$ cat src/rtl/riscv_fetch.sv
`timescale 1ns/1ps
// Instruction fetch unit: issues word-aligned reads to instruction memory,
// buffers in-order responses for decode, and handles redirects and faults.
module riscv_fetch #(
  parameter logic [31:0] RESET_PC = 32'h0000_0000,
  parameter int unsigned DEPTH    = 2
) (
  input  logic        clk,
  input  logic        rst,
  output logic        imem_req_valid,
  input  logic        imem_req_ready,
  output logic [31:0] imem_req_addr,
  input  logic        imem_resp_valid,
  input  logic [31:0] imem_resp_data,
  input  logic        redirect_valid,
  input  logic [31:0] redirect_pc,
  output logic        inst_valid,
  output logic [31:0] inst,
  output logic [31:0] inst_pc,
  input  logic        inst_ready,
  output logic        fault
);

  localparam int unsigned PTR_W = (DEPTH > 1) ? $clog2(DEPTH) : 1;
  localparam int unsigned SLOTS = 1 << PTR_W;
  localparam int unsigned CNT_W = 3;
  localparam logic [PTR_W-1:0] PTR_LAST = PTR_W'(DEPTH - 1);
  localparam logic [CNT_W:0]   DEPTH_C  = DEPTH[CNT_W:0];

  typedef enum logic {RUN, FAULT} state_t;

  state_t             state_q, state_d;
  logic               fault_q, fault_d;
  logic               req_valid_q, req_valid_d;
  logic [31:0]        req_addr_q, req_addr_d;
  logic [31:0]        fetch_pc_q, fetch_pc_d;
  logic [31:0]        resp_pc_q, resp_pc_d;
  logic [CNT_W-1:0]   inflight_q, inflight_d;
  logic [CNT_W-1:0]   drop_cnt_q, drop_cnt_d;
  logic [CNT_W-1:0]   cnt_q, cnt_d;
  logic [PTR_W-1:0]   head_q, head_d;
  logic [PTR_W-1:0]   tail_q, tail_d;
  logic [31:0]        buf_data_q [SLOTS];
  logic [31:0]        buf_data_d [SLOTS];
  logic [31:0]        buf_pc_q   [SLOTS];
  logic [31:0]        buf_pc_d   [SLOTS];

  logic               fire;
  logic               resp_eff;
  logic               in_run;
  logic               redir_ok;
  logic               redir_bad;
  logic               flush;
  logic               pop;
  logic               push;
  logic               can_issue;
  logic [CNT_W:0]     occ;
  logic [31:0]        base_pc;

  function automatic logic [PTR_W-1:0] ptr_inc(input logic [PTR_W-1:0] p);
    return (p == PTR_LAST) ? '0 : p + 1'b1;
  endfunction

  always_comb begin
    fire      = req_valid_q & imem_req_ready;
    // A response with nothing outstanding is stray and must not touch state.
    resp_eff  = imem_resp_valid & (inflight_q != '0);
    in_run    = (state_q == RUN);
    redir_ok  = in_run & redirect_valid & (redirect_pc[1:0] == 2'b00);
    redir_bad = in_run & redirect_valid & (redirect_pc[1:0] != 2'b00);
    flush     = redir_ok | redir_bad;
    pop       = (cnt_q != '0) & inst_ready;
    push      = resp_eff & in_run & ~flush & (drop_cnt_q == '0);

    state_d    = redir_bad ? FAULT : state_q;
    fault_d    = fault_q | redir_bad;
    inflight_d = inflight_q + CNT_W'(fire) - CNT_W'(resp_eff);

    // Everything still owed by memory, including a not-yet-fired request,
    // belongs to the old path once a redirect lands.
    drop_cnt_d = drop_cnt_q;
    if (redir_ok)
      drop_cnt_d = inflight_q + CNT_W'(req_valid_q) - CNT_W'(resp_eff);
    else if (resp_eff && (drop_cnt_q != '0))
      drop_cnt_d = drop_cnt_q - 1'b1;

    head_d     = head_q;
    tail_d     = tail_q;
    cnt_d      = cnt_q;
    buf_data_d = buf_data_q;
    buf_pc_d   = buf_pc_q;
    if (flush) begin
      head_d = '0;
      tail_d = '0;
      cnt_d  = '0;
    end else begin
      if (push) begin
        buf_data_d[tail_q] = imem_resp_data;
        buf_pc_d[tail_q]   = resp_pc_q;
        tail_d             = ptr_inc(tail_q);
      end
      if (pop)
        head_d = ptr_inc(head_q);
      cnt_d = cnt_q + CNT_W'(push) - CNT_W'(pop);
    end

    resp_pc_d = resp_pc_q;
    if (redir_ok)
      resp_pc_d = redirect_pc;
    else if (push)
      resp_pc_d = resp_pc_q + 32'd4;

    // Issue decision uses post-edge occupancy; a pending request may only be
    // replaced once it fires, which keeps addr/valid stable until accepted.
    occ       = {1'b0, inflight_d} + {1'b0, cnt_d};
    can_issue = (state_d == RUN) & (~req_valid_q | fire) & (occ < DEPTH_C);
    base_pc   = redir_ok ? redirect_pc : fetch_pc_q;

    req_valid_d = req_valid_q;
    req_addr_d  = req_addr_q;
    fetch_pc_d  = base_pc;
    if (can_issue) begin
      req_valid_d = 1'b1;
      req_addr_d  = base_pc;
      fetch_pc_d  = base_pc + 32'd4;
    end else if (fire) begin
      req_valid_d = 1'b0;
    end
  end

  always_ff @(posedge clk or posedge rst) begin
    if (rst) begin
      state_q     <= RUN;
      fault_q     <= 1'b0;
      req_valid_q <= 1'b0;
      req_addr_q  <= RESET_PC;
      fetch_pc_q  <= RESET_PC;
      resp_pc_q   <= RESET_PC;
      inflight_q  <= '0;
      drop_cnt_q  <= '0;
      cnt_q       <= '0;
      head_q      <= '0;
      tail_q      <= '0;
    end else begin
      state_q     <= state_d;
      fault_q     <= fault_d;
      req_valid_q <= req_valid_d;
      req_addr_q  <= req_addr_d;
      fetch_pc_q  <= fetch_pc_d;
      resp_pc_q   <= resp_pc_d;
      inflight_q  <= inflight_d;
      drop_cnt_q  <= drop_cnt_d;
      cnt_q       <= cnt_d;
      head_q      <= head_d;
      tail_q      <= tail_d;
    end
  end

  // Buffer storage carries no reset; validity is tracked by cnt_q alone.
  always_ff @(posedge clk) begin
    buf_data_q <= buf_data_d;
    buf_pc_q   <= buf_pc_d;
  end

  assign imem_req_valid = req_valid_q;
  assign imem_req_addr  = req_addr_q;
  assign inst_valid     = (cnt_q != '0);
  assign inst           = inst_valid ? buf_data_q[head_q] : 32'h0;
  assign inst_pc        = inst_valid ? buf_pc_q[head_q]   : 32'h0;
  assign fault          = fault_q;

endmodule

$ cat config.mk
export PLATFORM = asap7
export DESIGN_NAME = riscv_fetch
export DESIGN_NICKNAME = d
export VERILOG_FILES = /design/src/rtl/riscv_fetch.sv
export SDC_FILE = /design/constraint.sdc
export NUM_CORES = 1
export LEC_CHECK = 0
export ABC_AREA = 1
export BUFFER_PORTS_ARGS = -buffer_cell BUFx2_ASAP7_75t_R
export CORE_MARGIN = 1.5
export CORE_UTILIZATION = 50
export CORNER = TC
export CTS_CLUSTER_DIAMETER = 30
export DETAILED_ROUTE_END_ITERATION = 12
export PLACE_DENSITY = 0.71
export SYNTH_ARGS = -nofsm -noshare
export SYNTH_HDL_FRONTEND = slang
export SYNTH_SLANG_ARGS = --single-unit
$ cat constraint.sdc
# times in ps, capacitances in fF
create_clock -name clk -period 639 [get_ports clk]
set_input_delay 191.7 -clock clk [delete_from_list [all_inputs] [get_ports clk]]
set_output_delay 191.7 -clock clk [all_outputs]
set_load 0.5 [all_outputs]
# ---- Word level (Yosys, flattened, before mapping)
# Index checks and enable logic that the tools add are counted.
dict set report word_totals {
  ff_bits 238
  input_bits 70
  output_inout_bits 99
}
dict set report classes {
  n_addsub 12
  magnitude_cmp 4
  muxes 28
  n_bitwise 20
  n_reduce_logical 14
}
# cell n
set ops {}
lappend ops {{$mux W32} 13}
lappend ops {{$bwmux W64} 2}
lappend ops {{$add A32 B3 Y32 const B} 2}
lappend ops {{$demux W32 S1} 1}
lappend ops {{$reduce_bool A2 Y1} 6}
lappend ops {{$and A1 B1 Y1} 11}
lappend ops {{$add A3 B1 Y3} 3}
lappend ops {{$mux W1} 9}
lappend ops {{$mux W3} 3}
lappend ops {{$reduce_bool A3 Y1} 3}
lappend ops {{$sub A3 B1 Y3} 3}
lappend ops {{$add A3 B3 Y4} 1}
lappend ops {{$ge A2 B2 Y1 const B} 2}
lappend ops {{$lt A4 B2 Y1 const B} 1}
lappend ops {{$not A1 Y1} 4}
lappend ops {{$not A1 Y2} 2}
lappend ops {{$logic_not A3 Y1} 1}
lappend ops {{$or A1 B1 Y1} 3}
lappend ops {{$sub A3 B1 Y3 const B} 1}
lappend ops {{$add A1 B1 Y1 const B} 2}
lappend ops {{$logic_and A1 B1 Y1} 2}
lappend ops {{$logic_not A2 Y1} 1}
lappend ops {{$lt A2 B1 Y1 const B} 1}
lappend ops {{$reduce_and A2 Y1} 1}

# ---- Longest topological paths before layout
# Gate-level depths: netlist (run 1).
dict set report logic_depth {
  depth_word 14
  depth_mapped 15
  mapped_depth_nobuf 14
}

# ---- Worst setup path after synthesis (run 1)
# OpenSTA, ideal clock, no wires.
dict set report synth_path {
  path_kind {input-to-reg}
  from {input port imem_resp_valid}
  to {register fetch_pc_q[28]}
  t_arrival_ps 502.3
  required_ps 612.3
  path_slack_ps 110.0
  path_stages 12
  path_buffers 1
  cell_sequence {OAI21x1 > XOR2x2 > NOR2x1 > FAx1 > NAND3x1 > NOR3x1 > NAND2x1 > AOI21x1 > INVx2 > BUFx3 > NAND2x1 > OAI21x1}
}
dict set report synth_via {
  elab_chain_len 11
  elab_cells_between_ends 12
}
# item line
set synth_rtl {}
lappend synth_rtl {{from (decl)} 13} ;# input logic imem_resp_valid,
lappend synth_rtl {{$and A1 B1 Y1 (*)} 67} ;# resp_eff = imem_resp_valid & (inflight_q != '0);
lappend synth_rtl {{$and A1 B1 Y1 (3 in series)} 73} ;# push = resp_eff & in_run & ~flush & (drop_cnt_q == '0);
lappend synth_rtl {{$add A3 B1 Y3} 104} ;# cnt_d = cnt_q + CNT_W'(push) - CNT_W'(pop);
lappend synth_rtl {{$sub A3 B1 Y3} 104}
lappend synth_rtl {{$mux W3} 92} ;# if (flush) begin
lappend synth_rtl {{$add A3 B3 Y4 (*)} 115} ;# occ = {1'b0, inflight_d} + {1'b0, cnt_d};
lappend synth_rtl {{$lt A4 B2 Y1 (*)} 116} ;# can_issue = (state_d == RUN) & (~req_valid_q | fire) & (occ < DEPTH_C);
lappend synth_rtl {{$and A1 B1 Y1 (*)} 116}
lappend synth_rtl {{$mux W32 (*)} 122} ;# if (can_issue) begin
lappend synth_rtl {{net fetch_pc_d[28]} 36} ;# logic [31:0] fetch_pc_q, fetch_pc_d;
lappend synth_rtl {{to (signal assigned)} 149} ;# fetch_pc_q <= fetch_pc_d;
lappend synth_rtl {{to (decl)} 36}
# Mark *: on every way through the listed nets, which the timed path passes. The rest lies on a longest branch.
# A chain may end at the register's enable or synchronous reset.

# ---- Worst setup path in the final report (run 1)
dict set report layout_path {
  from {register cnt_q[0]}
  to {output port inst_pc[30]}
}
dict set report layout_via {
  elab_chain_len 2
}
# item line
set layout_rtl {}
lappend layout_rtl {{from (decl)} 40} ;# logic [CNT_W-1:0] cnt_q, cnt_d;
lappend layout_rtl {{from (signal assigned)} 153} ;# cnt_q <= cnt_d;
lappend layout_rtl {{$reduce_bool A3 Y1} 167} ;# assign inst_valid = (cnt_q != '0);
lappend layout_rtl {{$mux W32} 169} ;# assign inst_pc = inst_valid ? buf_pc_q[head_q] : 32'h0;
lappend layout_rtl {{to (decl)} 19} ;# output logic [31:0] inst_pc,
# Every way passes these cells.

==> results.cfg, run 1 <==
[outcome]
status = complete, no violations

[cells_and_area]
final_cells = 1864
nNetsFinal = 1773
fill_cells = 1989
final_cell_mix = 285 x NOR2x1, 185 x NAND2x1, 173 x BUFx2, 133 x OA21x2, 131 x INVx1
syn_to_final_growth_pct = 12.9
diodes = 0
final_common_cell = NOR2x1
drive_above_1_share = 0.268

[synthesis]
yosys_register_bits = 232
syn_area_per_cell_sq_um = 0.131
synthFlopType = DFFHQNx1
synth_cell_type_count = 39
syn_area_sq_um = 191
ys_warn_count = 1
syn_inst = 1449
ys_seq_area_frac = 0.405
async_reset_ff_frac = 0.466

[worst_setup_path]
critPathLaunchType = flip-flop
critPathRequiredTime_ps = 447
path_class = reg2out
r2r_setup_slack_ps = 141
crit_fanout = 36
end_kind = primary output
arrival_ps = 401

[die]
coreArea_sq_um = 374
die_x_um = 22.5
top_level_ports = 169
dieArea_sq_um = 507
die_h_um = 22.5
rows = 71
initial_core_util = 0.510

[timing]
hold_ws_ps = 55.7
timing.final.crit_share = 0.928
report.final.slew_viol_count = 0
relSlewSlack = 0.296
period_needed_ps = 593
fmax_mhz = 1690
rsz0062_at_grt = false
clock_skew_ps = 6.91
hold_violations = 0
max_slew.worst_pin.slew_ps = 225
fin_setup_tns_ps = 0
setup_viol = 0

[route]
via_per_inst = 6.82
dr_total_vias = 12700
drtPass1Iterations = 4
wire_per_inst_um = 2.07
dr.first_iter.drc_count = 226
drc = 0
wl_mm = 3.86
ant_nets = 0

[clocking]
cts.sinks = 232
cts.clk_slew.worst_paths_ps = 16
postCtsSetupRepairBufs = 0
clk_latency_ps = 101
hold_buffers = 0
cts_tree = done
numCtsBuffers = 28
cts_root_buf = BUFx4
clock_path_buffers = 3
cts_resized = 0
cts_htree_levels = 1

[flow_run]
cap_violations = 0

[pwr]
powerDensity_mw_per_mm2 = 5770
ir_worst_vdd_v = 0.00268
power_mw = 1.24
p_leak_nw = 189

[global_route]
grt_max_degree = 126
grt_pass1_wl_mm = 6.09
overflow = 0
grt_pass1_vias = 11600
grtUsageTotal = 0.0907

[placed_design]
gp_congestion = 0.568
dp_hpwl_mm = 2.78
port_buffers = 166
dpl.cell_count = 1812

[min_path]
min_path_type = reg2reg
==> area by class of cell <==
class | instances | area (sq um) | share of cell area
clock buffer | 49 | 7.44 | 0.0346
clock inverter | 3 | 0.190 | 0.000881
inverter | 137 | 6.17 | 0.0287
multi-input combinational | 1001 | 100 | 0.466
sequential | 232 | 77.1 | 0.358
tap | 142 | 4.14 | 0.0192
tie | 110 | 4.81 | 0.0224
timing repair buffer | 190 | 15.1 | 0.0703
==> cell families after synthesis <==
logic type                 after synthesis  share of synthesized area
AOI/OAI and AO/OA                      357                      0.192
xor gates and xnor gates                30                     0.0256
and+or+nand+nor                        611                      0.305
DFF                                    232                      0.405
adders and majority gates                3                    0.00321
other                                    2                   0.000459
buffers and inverters                  214                     0.0690
==> worst paths after layout <==
path / start / end / cells after the start
max: cnt_q[0] / inst_pc[30] / 6
min: fetch_pc_q[1] / fetch_pc_q[1] / 1
max reg2reg: inflight_q[1] / fetch_pc_q[30] / 12
min reg2reg: fetch_pc_q[1] / fetch_pc_q[1] / 1
max in group asynchronous: rst / resp_pc_q[22] / 3
min in group asynchronous: rst / imem_req_addr[0] / 2
==> flip-flops by register name, summed over array words and instances, names as in the netlist, 3 cells and up <==
name,count
cnt_q,3
buf_data_q,64
inflight_q,3
buf_pc_q,60
resp_pc_q,30
fetch_pc_q,32
imem_req_addr,32
drop_cnt_q,3
==> critical path, cell delays in order (launching register included) <==
cell and delay [ps]:
DFFASRHQNx1 73, INVx1 35, NOR2x1 23, INVx2 53, BUFx6f 51, OA21x2 31, BUFx2 18
==> per-stage QoR <==
stage               cell area [sq um]  setup slack (ps)  utilization
floorplan                         195               110            -
global placement                  208              48.6        0.555
detailed placement                208              41.4        0.555
CTS                               215              43.3        0.576
global route                      215              22.5        0.576
finish                            215              45.8        0.576
==> metal layers <==
layer	wire length [um]	vias up	track usage
M7	0	-	0
M2	1610	6961	0.226
M1	-	5016	-
M6	0	0	0
M5	134	0	0.0216
M3	1770	607	0.174
M4	340	135	0.0215
==> power by group <==
part           total [mW]  internal, mW  switching (mW)
Clock               0.375         0.217           0.158
Combinational       0.459         0.243           0.215
Sequential          0.408         0.394          0.0135
==> synth_stat cells (13+ instances only) <==
library cell,n,area (sq um)
XOR2x2,17,2.73
NOR2x1,285,24.9
BUFx2,59,4.30
AND3x1,32,2.80
OA21x2,133,13.6
AOI21x1,23,2.68
AO21x1,123,10.8
NAND2x1,185,16.2
NAND2x2,13,1.90
INVx1,133,5.82
DFFASRHQNx1,108,40.9
DFFHQNx1,124,36.2
NAND3x1,38,6.09
OAI21x1,53,6.18
AND2x2,28,2.45
Note: power is estimated with default switching activity, not from simulation.
==> inputs of run 2 (changes only) <==
- CORE_MARGIN: 1.5 -> 2
==> run 2 against run 1 <==
Against the previous run: clock power down 8.8%; final cell count unchanged; hold slack better by 0.95 ps; global-route usage down 0.57 points; critical path depth unchanged; cell area down 0.37%; via count down 0.17%; critical endpoint is now inst_pc[28].
==> results.cfg, run 2 (synthesis results as in run 1) <==
[outcome]
status = complete, no violations

[timing]
clock_skew_ps = 7.04
relSlewSlack = 0.411
final.setup.worst_slack_ps = 90.6
fin_setup_tns_ps = 0
report.final.slew_viol_count = 0
setup_viol = 0
rsz0062_at_grt = false
hold_violations = 0
max_slew.worst_pin.slew_ps = 189
fmax_mhz = 1820
timing.final.crit_share = 0.858
period_needed_ps = 548

[worst_setup_path]
r2r-start = inflight_q[1]
r2r_setup_slack_ps = 140
cp_cell_sequence = INVx1 > NOR2x1 > INVx2 > BUFx6f > OA21x2 > BUFx2
cpPeakStageDelay_ps = 73
r2r_cells = 12
arrival_ps = 357
crit_fanout = 63
critPathRequiredTime_ps = 447
end_kind = primary output
r2r_end = fetch_pc_q[3]
critPathLaunchType = flip-flop
crit_slowest_cell = DFFASRHQNx1
path_class = reg2out

[clocking]
cts.sinks = 232
cts_root_buf = BUFx4
cts.clk_slew.worst_paths_ps = 16
cts_htree_levels = 1
hold_buffers = 0
postCtsSetupRepairBufs = 0
cts_tree = done
numCtsBuffers = 28
clk_latency_ps = 101
cts_resized = 0
clock_path_buffers = 3

[route]
ant_nets = 0
drtPass1Iterations = 3
wl_mm = 3.97
drc = 0
wire_per_inst_um = 2.13
dr.first_iter.drc_count = 227
dr_total_vias = 12700
via_per_inst = 6.81

[global_route]
grtUsageTotal = 0.0851
grt_use_m3 = 0.164
m4_usage = 0.0219
grt_max_degree = 64
grt_pass1_wl_mm = 6.28
gr-usage-m2 = 0.208
overflow = 0
grt_pass1_vias = 11800
busiest_layer = M2

[min_path]
holdPathStages = 1
min_from = fetch_pc_q[0]
min_path_type = reg2reg
holdPathEnd = fetch_pc_q[0]

[placed_design]
dp_hpwl_mm = 2.87
gp_congestion = 0.570
preCtsSetupSlack_ps = 40.6
port_buffers = 166

[die]
top_level_ports = 169
rows = 71
die_x_um = 23.5
dieArea_sq_um = 553
die_h_um = 23.5
coreArea_sq_um = 373
initial_core_util = 0.511

[pwr]
power_mw = 1.21
powerDensity_mw_per_mm2 = 5650
p_leak_nw = 188
ir_worst_vdd_v = 0.00339

[cells_and_area]
final_common_cell = NOR2x1
syn_to_final_growth_pct = 12.5
final_cell_mix = 285 x NOR2x1, 185 x NAND2x1, 175 x BUFx2, 134 x INVx1, 133 x OA21x2
largestRegisters = buf_data_q (64), buf_pc_q (60)
nNetsFinal = 1774
diodes = 0
largest_reg_flops = 64
fill_cells = 2051
largest-register = buf_data_q
drive_above_1_share = 0.267

[flow_run]
cap_violations = 0
-- run 2: area by class of cell --
| class | instances | area (sq um) | area share |
|---|---|---|---|
| multi-input cells | 1001 | 100 | 0.467 |
| flip-flops and latches | 232 | 77.1 | 0.360 |
| repair buffers | 191 | 15.1 | 0.0705 |
| clock buffers | 46 | 6.62 | 0.0309 |
| inverters | 137 | 6.17 | 0.0288 |
| tie cells | 110 | 4.81 | 0.0224 |
| well taps | 142 | 4.14 | 0.0193 |
| clock inverters | 5 | 0.248 | 0.00116 |
-- run 2: critical path, delay by kind of cell, from the launching register on --
| family | cells | cell delay (ps) |
|---|---|---|
| buf+inv | 4 | 108 |
| compound gates | 1 | 36 |
| simple gates | 1 | 22 |
| flops | 1 | 73 |
-- run 2: stage by stage --
step                hold slack, ps   util  cell area [sq um]  cells
detailed placement            57.1  0.557                208   1813
global route                  59.8  0.575                214   1864
CTS                           56.7  0.575                214   1864
global placement              56.5  0.557                208   1813
finish                        56.6  0.575                214   1864
floorplan                     54.6      -                195   1557
-- run 2: per-layer routing --
| metal | vias up | wire length (um) |
|---|---|---|
| M7 | - | 0 |
| M1 | 5019 | - |
| M4 | 129 | 317 |
| M6 | 0 | 0 |
| M2 | 6961 | 1660 |
| M5 | 0 | 148 |
| M3 | 588 | 1840 |
-- run 2: where the power goes --
part / internal [mW] / total, mW / switching (mW) / leakage [nW]
Combinational: 0.246 / 0.461 / 0.216 / 133
Clock: 0.190 / 0.342 / 0.151 / 8.79
Sequential: 0.395 / 0.408 / 0.0135 / 45.8
-- run 2: worst max path at each step --
stage                                from        endpoint  slack, ps
after CTS                        cnt_q[0]     inst_pc[21]         85
after detailed placement   redirect_valid   fetch_pc_q[3]         41
final                            cnt_q[0]     inst_pc[28]         91
after floorplan           imem_resp_valid  fetch_pc_q[28]        110
after global placement     redirect_valid   fetch_pc_q[3]         44
after global routing             cnt_q[0]     inst_pc[21]         67
==> inputs of run 3 (changes only) <==
- clock period: 639 -> 545 ps (I/O delays scaled with it)
==> run 3 against run 2 <==
Against the previous run: sequential cell count is the same; clock skew grew 0.38 ps; sequential power grew 18%; routed wire length shrank 1.3%; critical endpoint is now inst[18]; largest cell class unchanged.
==> results.cfg, run 3 (synthesis results as in run 1) <==
[outcome]
status = complete, no violations

[worst_setup_path]
r2r_cells = 13
path_class = reg2out
cp_cell_sequence = INVx3 > BUFx6f > NOR2x1 > OA21x2 > BUFx2
critPathRequiredTime_ps = 382
arrival_ps = 362
crit_slowest_cell = DFFASRHQNx1
critPathBufInv = 3
cp_num_cells = 5
r2r-start = inflight_q[1]
cpPeakStageDelay_ps = 71
crit_fanout = 25
end_kind = primary output
cpLargestDelayFamily = buffers and inverters
critPathLaunchType = flip-flop
r2r_setup_slack_ps = 67
r2r_end = imem_req_addr[23]

[placed_design]
gp_congestion = 0.581
port_buffers = 166
dp_hpwl_mm = 2.97
preCtsSetupSlack_ps = -4.96
dpl.cell_count = 1831

[min_path]
min_path_type = reg2reg
min_from = fetch_pc_q[0]
holdPathStages = 1
holdPathEnd = fetch_pc_q[0]

[timing]
fmax_mhz = 1900
report.final.slew_viol_count = 0
hold_ws_ps = 56.0
setup_viol = 0
hold_violations = 0
rsz0062_at_grt = false
clock_skew_ps = 7.42
relSlewSlack = 0.201
max_slew.worst_pin.slew_ps = 256
timing.final.crit_share = 0.965
final.setup.worst_slack_ps = 19.1
period_needed_ps = 526

[pwr]
p_comb_frac = 0.375
powerDensity_mw_per_mm2 = 6630
p_sw_mw = 0.452
internal_power_mw = 0.986
pwr-share-clk = 0.291
switching_share = 0.314
p_leak_nw = 193
power_mw = 1.44
power_frac_seq = 0.334
ir_worst_vdd_v = 0.00421

[global_route]
grt_pass1_wl_mm = 6.08
grt_pass1_vias = 11400
overflow = 0
grt_max_degree = 109
grtUsageTotal = 0.0825

[cells_and_area]
nNetsFinal = 1794
final_cells = 1887
final_common_cell = NOR2x1
syn_to_final_growth_pct = 14.0
largestRegisters = buf_data_q (64), buf_pc_q (60)
drive_above_1_share = 0.277
utilization = 0.583
largest_reg_flops = 64
largest-register = buf_data_q
diodes = 0
final_cell_mix = 284 x NOR2x1, 185 x NAND2x1, 179 x BUFx2, 133 x INVx1, 133 x OA21x2

[route]
drc = 0
dr_wl_m4_um = 360
dr.max_layer_used = M5
wire_per_inst_um = 2.07
wl_m2_mm = 1.58
wl_mm = 3.91
dr_total_vias = 12800
via_per_inst = 6.76
ant_nets = 0
drtPass1Iterations = 4
dr.first_iter.drc_count = 263
dr_wl_m3_mm = 1.83

[clocking]
clk_latency_ps = 102
cts_tree = done
numCtsBuffers = 30
cts_root_buf = BUFx4
postCtsSetupRepairBufs = 0
cts.sinks = 232
hold_buffers = 0
cts_htree_levels = 1
clock_path_buffers = 3
cts.clk_slew.worst_paths_ps = 15

[flow_run]
cap_violations = 0

[die]
die_x_um = 23.5
rows = 71
top_level_ports = 169
dieArea_sq_um = 553
initial_core_util = 0.511
coreArea_sq_um = 373
die_h_um = 23.5
-- run 3: cell count changes in the layout (fill, tap and decap cells not counted), sizes merged --
cell | previous run | this run
BUF | 237 | 259
INV | 142 | 143
-- run 3: repair_timing --
action / CTS / global route
gates cloned: 0 / 0
hold endpoints to repair: 0 / 0
setup endpoints to repair: 20 / 45
gates resized for setup: 1 / 2
-- run 3: layout make-up --
class,instances,area (sq um)
clock inverter,6,0.350
tie,110,4.81
fill,2026,156
tap,142,4.14
sequential,232,77.1
multi-input combinational,1001,100
clock buffer,50,7.04
timing repair buffer,209,17.2
inverter,137,6.20
-- run 3: worst max path at each step --
stage	from	slack (ps)	endpoint
global route	cnt_q[1]	2	inst_pc[21]
CTS	cnt_q[0]	8	inst[19]
global placement	redirect_valid	11	imem_req_addr[26]
detailed placement	imem_req_ready	-5	imem_req_addr[23]
floorplan	imem_resp_valid	44	fetch_pc_q[28]
finish	head_q	19	inst[18]
-- run 3: metal layers --
layer / vias to the layer above / global-route usage
M7: - / 0
M6: 0 / 0
M5: 0 / 0.0221
M4: 141 / 0.0224
M3: 675 / 0.161
M2: 6885 / 0.198
M1: 5061 / -
-- run 3: metrics by stage --
stage          instance area [sq um]  TNS [ps]
6_report                         217         0
5_1_grt                          217         0
4_1_cts                          217         0
3_5_place_dp                     210     -44.9
3_3_place_gp                     210         0
2_1_floorplan                    195         0
-- run 3: power groups by stage --
stage / logic, mW / clock network [mW] / registers, mW
floorplan: 0.370 / 0 / 0.490
global placement: 0.547 / 0 / 0.492
detailed placement: 0.549 / 0 / 0.492
CTS: 0.550 / 0.424 / 0.480
global route: 0.576 / 0.443 / 0.480
finish: 0.540 / 0.419 / 0.480
